[src/rtl/eater_pkg.sv]
// Shared constants and types for the 8-bit CPU program memory.
// Default widths, synchroniser depth and word/address typedefs.
package eater_pkg;

   localparam int DATA_W_DEF      = 8;
   localparam int ADDR_W_DEF      = 4;
   localparam int SYNC_STAGES_DEF = 2;

   typedef logic [DATA_W_DEF-1:0] data_t;
   typedef logic [ADDR_W_DEF-1:0] addr_t;

endpackage

[src/rtl/pin_sync.sv]
// Multi-flop pin synchroniser with one extra flop for edge detection.
// level is the synchronised pin, rise pulses for one cycle on a 0->1.
module pin_sync #(
   parameter int W      = 1,
   parameter int STAGES = 2
) (
   input  logic         clk,
   input  logic         rst_n,
   input  logic [W-1:0] pin,
   output logic [W-1:0] level,
   output logic [W-1:0] rise
);

   logic [W-1:0] chain [STAGES];
   logic [W-1:0] level_d;

   // shift the pin through the synchroniser chain plus the edge flop
   always_ff @(posedge clk or negedge rst_n) begin
      if (!rst_n) begin
         for (int i = 0; i < STAGES; i++) chain[i] <= '0;
         level_d <= '0;
      end else begin
         chain[0] <= pin;
         for (int i = 1; i < STAGES; i++) chain[i] <= chain[i-1];
         level_d <= chain[STAGES-1];
      end
   end

   assign level = chain[STAGES-1];
   assign rise  = chain[STAGES-1] & ~level_d;

endmodule

[src/rtl/prog_ram_loader.sv]
// Program RAM with a pin-driven programming port and a CPU port.
// The programming port always wins; CPU writes in prog mode are dropped.
module prog_ram_loader
   import eater_pkg::*;
#(
   parameter int DATA_W         = DATA_W_DEF,
   parameter int ADDR_W         = ADDR_W_DEF,
   parameter int SYNC_STAGES    = SYNC_STAGES_DEF,
   parameter bit CLEAR_ON_RESET = 1'b1
) (
   input  logic              clk,
   input  logic              rst_n,
   input  logic              prog_mode_pin,
   input  logic              auto_inc_pin,
   input  logic              wr_strobe_pin,
   input  logic [ADDR_W-1:0] prog_addr_pin,
   input  logic [DATA_W-1:0] prog_data_in,
   output logic [DATA_W-1:0] prog_data_out,
   output logic              prog_oe,
   output logic [ADDR_W-1:0] load_ptr,
   input  logic [ADDR_W-1:0] cpu_addr,
   input  logic              cpu_we,
   input  logic [DATA_W-1:0] cpu_wdata,
   output logic [DATA_W-1:0] cpu_rdata,
   output logic              cpu_stall,
   output logic              wr_drop
);

   localparam int DEPTH = 1 << ADDR_W;

   logic [DATA_W-1:0] mem [DEPTH];

   logic pm_s, pm_rise;
   logic ai_s, unused_ai_rise;
   logic st_s, st_rise;

   logic              wp;
   logic              cpu_commit;
   logic              wr_en;
   logic [ADDR_W-1:0] wr_addr;
   logic [DATA_W-1:0] wr_data;
   logic [ADDR_W-1:0] prog_sel;
   logic [DATA_W-1:0] rb_next;
   logic [DATA_W-1:0] cpu_next;

   pin_sync #(.W(1), .STAGES(SYNC_STAGES)) u_pm_sync (
      .clk   (clk),
      .rst_n (rst_n),
      .pin   (prog_mode_pin),
      .level (pm_s),
      .rise  (pm_rise)
   );

   pin_sync #(.W(1), .STAGES(SYNC_STAGES)) u_ai_sync (
      .clk   (clk),
      .rst_n (rst_n),
      .pin   (auto_inc_pin),
      .level (ai_s),
      .rise  (unused_ai_rise)
   );

   pin_sync #(.W(1), .STAGES(SYNC_STAGES)) u_st_sync (
      .clk   (clk),
      .rst_n (rst_n),
      .pin   (wr_strobe_pin),
      .level (st_s),
      .rise  (st_rise)
   );

   // arbitrate the single write port and form write-first read data
   always_comb begin
      wp         = st_rise & pm_s;
      cpu_commit = cpu_we & ~pm_s;
      prog_sel   = ai_s ? load_ptr : prog_addr_pin;
      wr_en      = 1'b0;
      wr_addr    = cpu_addr;
      wr_data    = cpu_wdata;
      if (wp) begin
         wr_en   = 1'b1;
         wr_addr = prog_sel;
         wr_data = prog_data_in;
      end else if (cpu_commit) begin
         wr_en = 1'b1;
      end
      rb_next  = mem[prog_sel];
      cpu_next = mem[cpu_addr];
      if (wr_en && wr_addr == prog_sel) rb_next = wr_data;
      if (wr_en && wr_addr == cpu_addr) cpu_next = wr_data;
   end

   generate
      if (CLEAR_ON_RESET) begin : g_mem_clr
         // RAM array, zeroed by reset
         always_ff @(posedge clk or negedge rst_n) begin
            if (!rst_n) begin
               for (int i = 0; i < DEPTH; i++) mem[i] <= '0;
            end else if (wr_en) begin
               mem[wr_addr] <= wr_data;
            end
         end
      end else begin : g_mem_keep
         // RAM array, contents survive reset; no write while in reset
         always_ff @(posedge clk) begin
            if (rst_n && wr_en) mem[wr_addr] <= wr_data;
         end
      end
   endgenerate

   // load pointer: preload on mode entry, bump on auto-inc writes
   always_ff @(posedge clk or negedge rst_n) begin
      if (!rst_n) begin
         load_ptr <= '0;
      end else if (wp && ai_s) begin
         load_ptr <= load_ptr + 1'b1;
      end else if (pm_rise) begin
         load_ptr <= prog_addr_pin;
      end
   end

   // registered read data for both ports and the drop pulse
   always_ff @(posedge clk or negedge rst_n) begin
      if (!rst_n) begin
         prog_data_out <= '0;
         cpu_rdata     <= '0;
         wr_drop       <= 1'b0;
      end else begin
         prog_data_out <= rb_next;
         cpu_rdata     <= cpu_next;
         wr_drop       <= cpu_we & pm_s;
      end
   end

   assign prog_oe   = pm_s & ~st_s;
   assign cpu_stall = pm_s;

endmodule
[config.mk]
export PLATFORM = asap7
export DESIGN_NAME = prog_ram_loader
export DESIGN_NICKNAME = d
export VERILOG_FILES = /design/src/rtl/eater_pkg.sv /design/src/rtl/pin_sync.sv /design/src/rtl/prog_ram_loader.sv
export SDC_FILE = /design/constraint.sdc
export NUM_CORES = 1
export LEC_CHECK = 0
export ABC_AREA = 1
export BUFFER_PORTS_ARGS = -buffer_cell BUFx4_ASAP7_75t_R
export CAP_MARGIN = 20
export CORE_MARGIN = 1
export CORE_UTILIZATION = 47
export CORNER = TC
export DETAILED_ROUTE_END_ITERATION = 10
export MAX_ROUTING_LAYER = M5
export PLACE_DENSITY = 0.66
export SETUP_SLACK_MARGIN = 15.0
export SYNTH_ARGS = -nofsm -noshare
export SYNTH_HDL_FRONTEND = slang
export SYNTH_SLANG_ARGS = --single-unit
export TNS_END_PERCENT = 20
[constraint.sdc]
# times in ps, capacitances in fF
create_clock -name clk -period 551 [get_ports clk]
set_input_delay 55.1 -clock clk [delete_from_list [all_inputs] [get_ports clk]]
set_output_delay 55.1 -clock clk [all_outputs]
set_load 2 [all_outputs]
==> impl_metrics.py, run 1 <==
metrics = {
    "power_and_ir_drop": {
        "power_density_nw_per_um2": 6940,
        "intPower_mw": 0.773,
        "p_clk_share_pct": 23.0,
        "total_power_mw": 1.32,
        "ir_drop_mv": 2.42,
        "p_switching_mw": 0.550,
        "p_leak_nw": 123,
        "sw_frac_of_total_pct": 41.6,
        "seq_power_share_pct": 34.7,
        "p_comb_share_pct": 42.3,
    },
    "final_layout": {
        "final_core_util_pct": 52.9,
        "final_common_cell": "OAI21x1",
        "drive_gt1_share_pct": 14.9,
        "nNetsFinal": 1554,
        "antennaDiodeCount": 0,
        "fin_area_um2": 191,
        "layout.cells.non_filler": 1677,
        "syn_to_final_growth_pct": 10.9,
        "mostFrequentLayoutCells": "OAI21x1, NAND2x1, INVx1",
        "nFillCells": 1979,
    },
    "global_route": {
        "first_global_vias": 10800,
        "grt_usage_pct": 15.3,
        "grt-ovfl-total": 0,
        "grt_max_degree": 128,
        "grt_pass1_wl_mm": 6.46,
    },
    "sta": {
        "fin_skew_ps": 6.82,
        "max_freq_mhz": 2220,
        "finalSetupViolCount": 0,
        "slew_viol_final": 0,
        "setup-tns-final_ps": 0,
        "finalCritPeriodShare_pct": 81.7,
        "rsz0062_at_grt": "no",
        "finalHoldViolCount": 0,
        "worstMarginPinSlew_ps": 277,
        "min_period_ps": 450,
        "slew_headroom_pct": 13.6,
    },
    "placement": {
        "io_buffers": 52,
        "post-dp-hpwl_mm": 2.91,
        "globalplace.congestion": 0.657,
        "dpl-instance-area_um2": 184,
        "placed_cells": 1632,
    },
    "clocking": {
        "h-tree-depth": 4,
        "clock_latency_ps": 89,
        "clockRootBuffer": "BUFx4",
        "cts_setup_buffers": 0,
        "numCtsBuffers": 17,
        "cts.sink_count": 157,
        "cts_tree": "done",
        "clk_pin_slew_worst_paths_ps": 17,
        "ctsResizeCount": 0,
        "clk_path_buf_depth": 2,
    },
    "setup_path": {
        "critical_path_class": "flip-flop to flip-flop",
        "crit_fanout": 15,
        "arrival_ps": 514,
        "rrSetupSlack_ps": 101,
        "crit_required_ps": 615,
        "cp-start-kind": "flip-flop",
        "end_kind": "flip-flop",
    },
    "drt": {
        "vias": 12400,
        "final_antenna_net_count": 0,
        "routed_via_density": 7.42,
        "dr_wl_m3_mm": 2.07,
        "wl_m4_um": 485,
        "first_iter_violations": 257,
        "drt-m2-wl_mm": 1.62,
        "drt-pass1-iter-count": 4,
        "wire_per_inst_um": 2.54,
        "drc_errors": 0,
        "drt_wl_total_mm": 4.27,
    },
    "synthesis": {
        "syn_area_um2": 172,
        "synthFlopType": "DFFASRHQNx1",
        "async_reset_ff_share_pct": 100,
        "ys_ff_latch": 157,
        "yosysSeqAreaShare_pct": 34.6,
        "avgSynthCellArea_um2": 0.128,
        "synthCells": 1339,
        "yosys_warnings": 1,
        "synth_cell_types": 31,
    },
    "floorplanning": {
        "rows": 70,
        "die-area_um2": 446,
        "die_h_um": 21.1,
        "initial_core_util_pct": 47.7,
        "core_um2": 360,
        "die_x_um": 21.1,
        "ios": 53,
    },
    "min_path": {
        "hp-class": "input pin to flip-flop",
    },
    "run": {
        "cap_violations": 0,
    },
    "status": {
        "status": "complete, no violations",
    },
}
-- cell families after synthesis --
| kind of cell | synth area share (%) |
|---|---|
| buffers and inverters | 8.91 |
| XOR/XNOR | 0.0933 |
| flip-flops | 34.6 |
| AO/OA/AOI/OAI | 35.5 |
| other | 0.0254 |
| AND/OR/NAND/NOR | 20.8 |
-- sequential cells by signal (all words and copies together) (netlist names), 4 cells and up --
name           cells
prog_data_out      8
mem              128
load_ptr           4
cpu_rdata          8
-- synthesized netlist by cell type (6+ instances only) --
cell	count	area (µm²)
NOR3x1	9	1.44
NOR2x1	58	5.07
OAI21x1	314	36.6
BUFx3	14	1.22
INVx1	177	7.74
BUFx2	71	5.18
AND2x2	12	1.05
NAND3x1	29	4.65
DFFASRHQNx1	157	59.5
NAND2x2	12	1.75
AO21x1	46	4.02
NAND2x1	226	19.8
AOI21x1	121	14.1
OR3x1	8	0.700
INVx2	6	0.350
OA21x2	53	5.41
-- worst max-delay path: stages (launching register included) --
cell	delay (ps)
DFFASRHQNx1	111
NAND2x1	38
OAI21x1	23
BUFx3	47
INVx1	52
OAI21x1	22
NAND2x1	21
NAND2x2	30
NOR2x2	34
NOR2x1	22
AOI21x1	16
-- what timing repair did --
action                                  4_1_cts  5_1_grt
endpoints found under the setup margin        0        0
endpoints found under the hold margin        36        0
hold buffers                                 13        0
-- cell type report --
class | count | area [µm²] | share of cell area (%)
clock inverters | 8 | 0.656 | 0.344
well taps | 140 | 4.08 | 2.14
tie cells | 157 | 6.87 | 3.60
clock buffers | 24 | 4.45 | 2.33
flip-flops and latches | 157 | 59.5 | 31.2
multi-input cells | 905 | 97.0 | 50.9
inverters | 185 | 8.25 | 4.33
repair buffers | 101 | 9.70 | 5.09
-- through the flow --
stage	setup WS, ps	hold WS, ps
floorplan	174	33.9
global placement	112	48.4
detailed placement	108	47.4
CTS	108	5.34
global route	89.3	2.26
finish	101	8.84
-- power groups by stage --
| stage | Sequential (mW) | Combinational [mW] | Clock (mW) |
|---|---|---|---|
| floorplan | 0.459 | 0.472 | 0 |
| global placement | 0.465 | 0.549 | 0 |
| detailed placement | 0.465 | 0.554 | 0 |
| CTS | 0.459 | 0.557 | 0.307 |
| global route | 0.464 | 0.587 | 0.317 |
| finish | 0.459 | 0.559 | 0.305 |
-- layer usage --
layer / vias to the layer above / share of wire, % / global-route usage, %
M4: 64 / 11 / 3.06
M3: 790 / 49 / 23.0
M2: 7033 / 38 / 28.9
M5: 0 / 2.0 / 2.36
M6: 0 / 0 / -
M7: - / 0 / -
M1: 4559 / - / -
-- path summary, 6_finish.rpt --
kind / cells after the start / startpoint / to
hold reg to reg: 1 / u_ai_sync.chain[1]$_DFF_PN0_ / u_ai_sync.level$_DFF_PN0_
max in group asynchronous: 5 / rst_n / wr_drop$_DFF_PN0_
hold / removal: 3 / auto_inc_pin / u_ai_sync.chain[1]$_DFF_PN0_
setup reg to reg: 10 / u_ai_sync.level$_DFF_PN0_ / prog_data_out[2]$_DFF_PN0_
min in group asynchronous: 4 / rst_n / mem[35]$_DFFE_PN0P_
setup / recovery: 10 / u_ai_sync.level$_DFF_PN0_ / prog_data_out[2]$_DFF_PN0_
No activity file was read; power rests on OpenSTA's default activity.
==> run 2: changes to the inputs <==
==> constraint.sdc (replaced) <==
# times in ps, capacitances in fF
create_clock -name clk -period 470 [get_ports clk]
set_input_delay 47 -clock clk [delete_from_list [all_inputs] [get_ports clk]]
set_output_delay 47 -clock clk [all_outputs]
set_load 2 [all_outputs]
==> impl_metrics.py, run 2 (synthesis gave the netlist of run 1 again) <==
metrics = {
    "setup_path": {
        "path_cells": "NOR3x2, BUFx3, OAI21x1, NOR2x1, NAND2x1, INVx2, NAND2x1, NAND2x1, NAND2x1",
        "crit_fanout": 19,
        "arrival_ps": 488,
        "end_kind": "flip-flop",
        "critical_path.startpoint": "u_pm_sync.level$_DFF_PN0_",
        "critPathMaxStageDelay_ps": 86,
        "regToRegStartpoint": "u_pm_sync.level$_DFF_PN0_",
        "cp-start-kind": "flip-flop",
        "crit_path_end": "mem[96]$_DFFE_PN0P_",
        "crit_required_ps": 538,
        "reg2reg_to": "mem[96]$_DFFE_PN0P_",
        "crit_path_top_delay_cell": "DFFASRHQNx1",
        "critical_path_class": "flip-flop to flip-flop",
        "rrSetupSlack_ps": 50,
        "crit_path_frequent_cell": "NAND2x1",
        "reg2reg_depth": 9,
    },
    "floorplanning": {
        "die_x_um": 21.1,
        "die-area_um2": 446,
        "ios": 53,
        "die_h_um": 21.1,
        "core_um2": 360,
        "initial_core_util_pct": 47.7,
        "rows": 70,
    },
    "final_layout": {
        "syn_to_final_growth_pct": 11.3,
        "mostFrequentLayoutCells": "OAI21x1, NAND2x1, INVx1",
        "fin_area_um2": 191,
        "drive_gt1_share_pct": 15.5,
        "largest_reg_flops": 128,
        "final_common_cell": "OAI21x1",
        "nNetsFinal": 1565,
        "layout.cells.non_filler": 1688,
        "nFillCells": 1944,
        "top_register": "mem",
        "reg_top3": "mem x128, cpu_rdata x8, prog_data_out x8",
        "antennaDiodeCount": 0,
    },
    "sta": {
        "finalSetupViolCount": 0,
        "worstMarginPinSlew_ps": 217,
        "min_period_ps": 420,
        "finalHoldViolCount": 0,
        "slew_headroom_pct": 32.2,
        "fin_skew_ps": 6.71,
        "slew_viol_final": 0,
        "max_freq_mhz": 2380,
        "setup-tns-final_ps": 0,
        "holdWs_ps": 4.17,
        "rsz0062_at_grt": "no",
        "finalCritPeriodShare_pct": 89.3,
    },
    "drt": {
        "drt_wl_total_mm": 4.48,
        "dr_wl_m3_mm": 2.16,
        "routed_via_density": 7.65,
        "wire_per_inst_um": 2.65,
        "first_iter_violations": 242,
        "drc_errors": 0,
        "vias": 12900,
        "drt-pass1-iter-count": 6,
        "drt-m2-wl_mm": 1.71,
        "wl_m4_um": 538,
        "final_antenna_net_count": 0,
    },
    "placement": {
        "dpl-instance-area_um2": 185,
        "placed_cells": 1642,
        "io_buffers": 52,
        "globalplace.congestion": 0.656,
        "post-dp-hpwl_mm": 3.02,
    },
    "clocking": {
        "clk_path_buf_depth": 2,
        "clock_latency_ps": 90,
        "clk_pin_slew_worst_paths_ps": 18,
        "numCtsBuffers": 17,
        "cts_setup_buffers": 0,
        "cts_tree": "done",
        "h-tree-depth": 4,
        "cts.sink_count": 157,
        "clockRootBuffer": "BUFx4",
    },
    "power_and_ir_drop": {
        "ir_drop_mv": 2.57,
        "p_leak_nw": 124,
        "power_density_nw_per_um2": 8080,
        "total_power_mw": 1.54,
    },
    "global_route": {
        "grt_max_degree": 127,
        "first_global_vias": 10900,
        "grt_usage_pct": 15.9,
        "grt-ovfl-total": 0,
        "grt_pass1_wl_mm": 6.70,
    },
    "status": {
        "status": "complete, no violations",
    },
    "min_path": {
        "hp-class": "input pin to async pin",
    },
    "run": {
        "cap_violations": 0,
    },
}
## run 2: per-layer routing
layer	up-vias	GRT usage (%)	share of wire [%]
M1	4581	-	-
M2	7350	30.9	38
M3	929	23.8	48
M4	57	3.06	12
M5	0	1.86	1.6
M6	0	-	0
M7	-	-	0
## run 2: layout make-up
type,instances,area (µm²),area share (%)
multi-input combinational,905,97.0,50.7
sequential,157,59.5,31.1
timing repair buffer,112,10.8,5.63
inverter,185,8.25,4.32
tie,157,6.87,3.59
tap,140,4.08,2.13
clock buffer,19,3.62,1.89
clock inverter,13,1.12,0.587
## run 2: worst min-delay path by stage
stage                                       from                   endpoint  slack, ps  cells after the start
floorplan                                  rst_n     cpu_rdata[0]$_DFF_PN0_         26                      0
global placement    u_ai_sync.chain[1]$_DFF_PN0_  u_ai_sync.level$_DFF_PN0_         48                      1
detailed placement  u_st_sync.chain[1]$_DFF_PN0_  u_st_sync.level$_DFF_PN0_         48                      1
CTS                             prog_addr_pin[3]    load_ptr[3]$_DFFE_PN0P_          2                      4
global route                    prog_addr_pin[3]    load_ptr[3]$_DFFE_PN0P_          2                      4
finish                                     rst_n       mem[125]$_DFFE_PN0P_          4                      3
## run 2: through the flow
stage | utilization (%) | setup WS [ps]
2_1_floorplan | - | 92.8
3_3_place_gp | 51.5 | 63.9
3_5_place_dp | 51.5 | 53.9
4_1_cts | 53.1 | 55.0
5_1_grt | 53.1 | 34.3
6_report | 53.1 | 50.2
## run 2: power breakdown
group	internal (mW)	switching [mW]
combinational	0.228	0.434
sequential	0.480	0.0596
clock	0.171	0.172
## run 2: what timing repair did
action,in CTS,in global routing
gates resized for setup,0,0
endpoints found under the hold margin,37,0
hold buffers,14,0
## run 2: worst max-delay path, delay by kind of cell, from the launching register on
| kind | cells | cell delay, ps |
|---|---|---|
| compound gates | 1 | 26 |
| flops | 1 | 86 |
| simple gates | 6 | 187 |
| buf+inv | 2 | 89 |
==> run 3: changes to the inputs <==
--- a/config.mk
+++ b/config.mk
@@ -8,12 +8,14 @@
 export ABC_AREA = 1
 export BUFFER_PORTS_ARGS = -buffer_cell BUFx4_ASAP7_75t_R
 export CAP_MARGIN = 20
+export CELL_PAD_IN_SITES_DETAIL_PLACEMENT = 0
+export CELL_PAD_IN_SITES_GLOBAL_PLACEMENT = 1
 export CORE_MARGIN = 1
 export CORE_UTILIZATION = 47
 export CORNER = TC
 export DETAILED_ROUTE_END_ITERATION = 10
 export MAX_ROUTING_LAYER = M5
-export PLACE_DENSITY = 0.66
+export PLACE_DENSITY_LB_ADDON = 0.1
 export SETUP_SLACK_MARGIN = 15.0
 export SYNTH_ARGS = -nofsm -noshare
 export SYNTH_HDL_FRONTEND = slang
==> impl_metrics.py, run 3 (synthesis gave the netlist of run 1 again) <==
metrics = {
    "final_layout": {
        "syn_to_final_growth_pct": 11.3,
        "mostFrequentLayoutCells": "OAI21x1, NAND2x1, INVx1",
        "drive_gt1_share_pct": 15.3,
        "layout.cells.non_filler": 1685,
        "final_core_util_pct": 53.1,
        "final_common_cell": "OAI21x1",
        "reg_top3": "mem x128, cpu_rdata x8, prog_data_out x8",
        "largest_reg_flops": 128,
        "top_register": "mem",
        "nNetsFinal": 1562,
        "nFillCells": 2028,
        "antennaDiodeCount": 0,
    },
    "clocking": {
        "h-tree-depth": 4,
        "cts_tree": "done",
        "numCtsBuffers": 17,
        "clk_path_buf_depth": 2,
        "clockRootBuffer": "BUFx4",
        "cts.sink_count": 157,
        "clk_pin_slew_worst_paths_ps": 17,
        "ctsResizeCount": 0,
        "clock_latency_ps": 89,
    },
    "status": {
        "status": "complete, no violations",
    },
    "placement": {
        "globalplace.congestion": 0.637,
        "post-dp-hpwl_mm": 3.16,
        "placed_cells": 1638,
        "io_buffers": 52,
    },
    "drt": {
        "drt-pass1-iter-count": 4,
        "first_iter_violations": 196,
        "drt_wl_total_mm": 4.60,
        "vias": 12600,
        "dr_wl_m3_mm": 2.34,
        "final_antenna_net_count": 0,
        "wl_m4_um": 401,
        "routed_via_density": 7.46,
        "drt-m2-wl_mm": 1.75,
        "drc_errors": 0,
        "wire_per_inst_um": 2.73,
    },
    "setup_path": {
        "reg2reg_depth": 10,
        "crit_buf_inv": 4,
        "critical_path_class": "flip-flop to flip-flop",
        "path_cells": "BUFx3, NAND2x1, OAI21x1, BUFx3, INVx2, BUFx3, OAI21x1, AOI21x1, NOR2x1, AOI21x1",
        "end_kind": "flip-flop",
        "crit_path_frequent_cell": "BUFx3",
        "crit_fanout": 10,
        "crit_required_ps": 535,
        "path_delay_family": "buffers and inverters",
        "cp-start-kind": "flip-flop",
        "crit_path_top_delay_cell": "DFFASRHQNx1",
        "cp.depth": 10,
        "arrival_ps": 469,
        "critPathMaxStageDelay_ps": 77,
    },
    "power_and_ir_drop": {
        "p_clk_share_pct": 22.8,
        "power_density_nw_per_um2": 8110,
        "p_leak_nw": 123,
        "seq_power_share_pct": 34.7,
        "intPower_mw": 0.892,
        "p_switching_mw": 0.660,
        "total_power_mw": 1.55,
        "p_comb_share_pct": 42.5,
        "sw_frac_of_total_pct": 42.5,
        "ir_drop_mv": 2.85,
    },
    "floorplanning": {
        "die_h_um": 21.1,
        "initial_core_util_pct": 47.7,
        "ios": 53,
        "die-area_um2": 446,
        "rows": 70,
        "die_x_um": 21.1,
        "core_um2": 360,
    },
    "sta": {
        "finalHoldViolCount": 0,
        "rsz0062_at_grt": "no",
        "slew_viol_final": 0,
        "fin_skew_ps": 6.19,
        "holdWs_ps": 6.04,
        "worstMarginPinSlew_ps": 209,
        "setup-tns-final_ps": 0,
        "finalCritPeriodShare_pct": 85.9,
        "max_freq_mhz": 2480,
        "finalSetupViolCount": 0,
        "slew_headroom_pct": 34.7,
        "min_period_ps": 404,
    },
    "run": {
        "cap_violations": 0,
    },
    "global_route": {
        "grt_max_degree": 76,
        "first_global_vias": 11200,
        "grt_usage_pct": 16.3,
        "grt_pass1_wl_mm": 6.79,
        "grt-ovfl-total": 0,
    },
    "min_path": {
        "hp-class": "input pin to flip-flop",
        "min_path_cells": 4,
    },
}
==> run 3: cell count changes in the layout (fill, tap and decap cells not counted), sizes merged <==
cell / previous run / this run
CKINVDC: 0 / 1
BUF: 131 / 130
INV: 198 / 195
==> run 3: layer usage <==
| metal | share of wire, % | track usage [%] | vias up |
|---|---|---|---|
| M1 | - | - | 4575 |
| M2 | 38 | 29.4 | 7263 |
| M3 | 51 | 26.0 | 663 |
| M4 | 8.7 | 2.95 | 77 |
| M5 | 2.2 | 2.52 | 0 |
| M6 | 0 | - | 0 |
| M7 | 0 | - | - |
==> run 3: worst paths after layout <==
| path | from | end | slack (ps) |
|---|---|---|---|
| min in group asynchronous | rst_n | mem[15]$_DFFE_PN0P_ | 9 |
| max | u_ai_sync.level$_DFF_PN0_ | prog_data_out[1]$_DFF_PN0_ | 66 |
| max reg2reg | u_ai_sync.level$_DFF_PN0_ | prog_data_out[1]$_DFF_PN0_ | 66 |
| max in group asynchronous | rst_n | mem[12]$_DFFE_PN0P_ | 351 |
| min reg2reg | u_ai_sync.chain[1]$_DFF_PN0_ | u_ai_sync.level$_DFF_PN0_ | 47 |
| min | prog_addr_pin[3] | load_ptr[3]$_DFFE_PN0P_ | 6 |
==> run 3: power by group through the flow <==
stage,Clock [mW],Sequential (mW),Combinational (mW)
6_report,0.354,0.539,0.660
5_1_grt,0.369,0.544,0.692
4_1_cts,0.358,0.539,0.659
3_5_place_dp,0,0.547,0.655
3_3_place_gp,0,0.547,0.651
2_1_floorplan,0,0.538,0.554
==> run 3: cell type report <==
class                           count  area (µm²)  area share [%]
Inverter                          185        8.25            4.31
Sequential cell                   157        59.5            31.1
Clock inverter                     11        1.21           0.633
Clock buffer                       21        3.99            2.09
Tie cell                          157        6.87            3.59
Tap cell                          140        4.08            2.13
Timing Repair Buffer              109        10.4            5.42
Multi-Input combinational cell    905        97.0            50.7
==> run 3: tightest hold or removal path, cell delays in order <==
cell	delay (ps)
BUFx2	15
BUFx4	26
OAI21x1	13
OAI22x1	8
==> run 3: through the flow <==
step           setup slack, ps  instance area [µm²]
6_report                  66.1                  191
5_1_grt                   55.5                  191
4_1_cts                   72.2                  191
3_5_place_dp              64.1                  185
3_3_place_gp              57.0                  185
2_1_floorplan             92.8                  179
==> run 3: timing repair <==
item | CTS | global route
hold endpoints to repair | 54 | 0
setup buffers | 0 | 0
hold buffers | 15 | 0
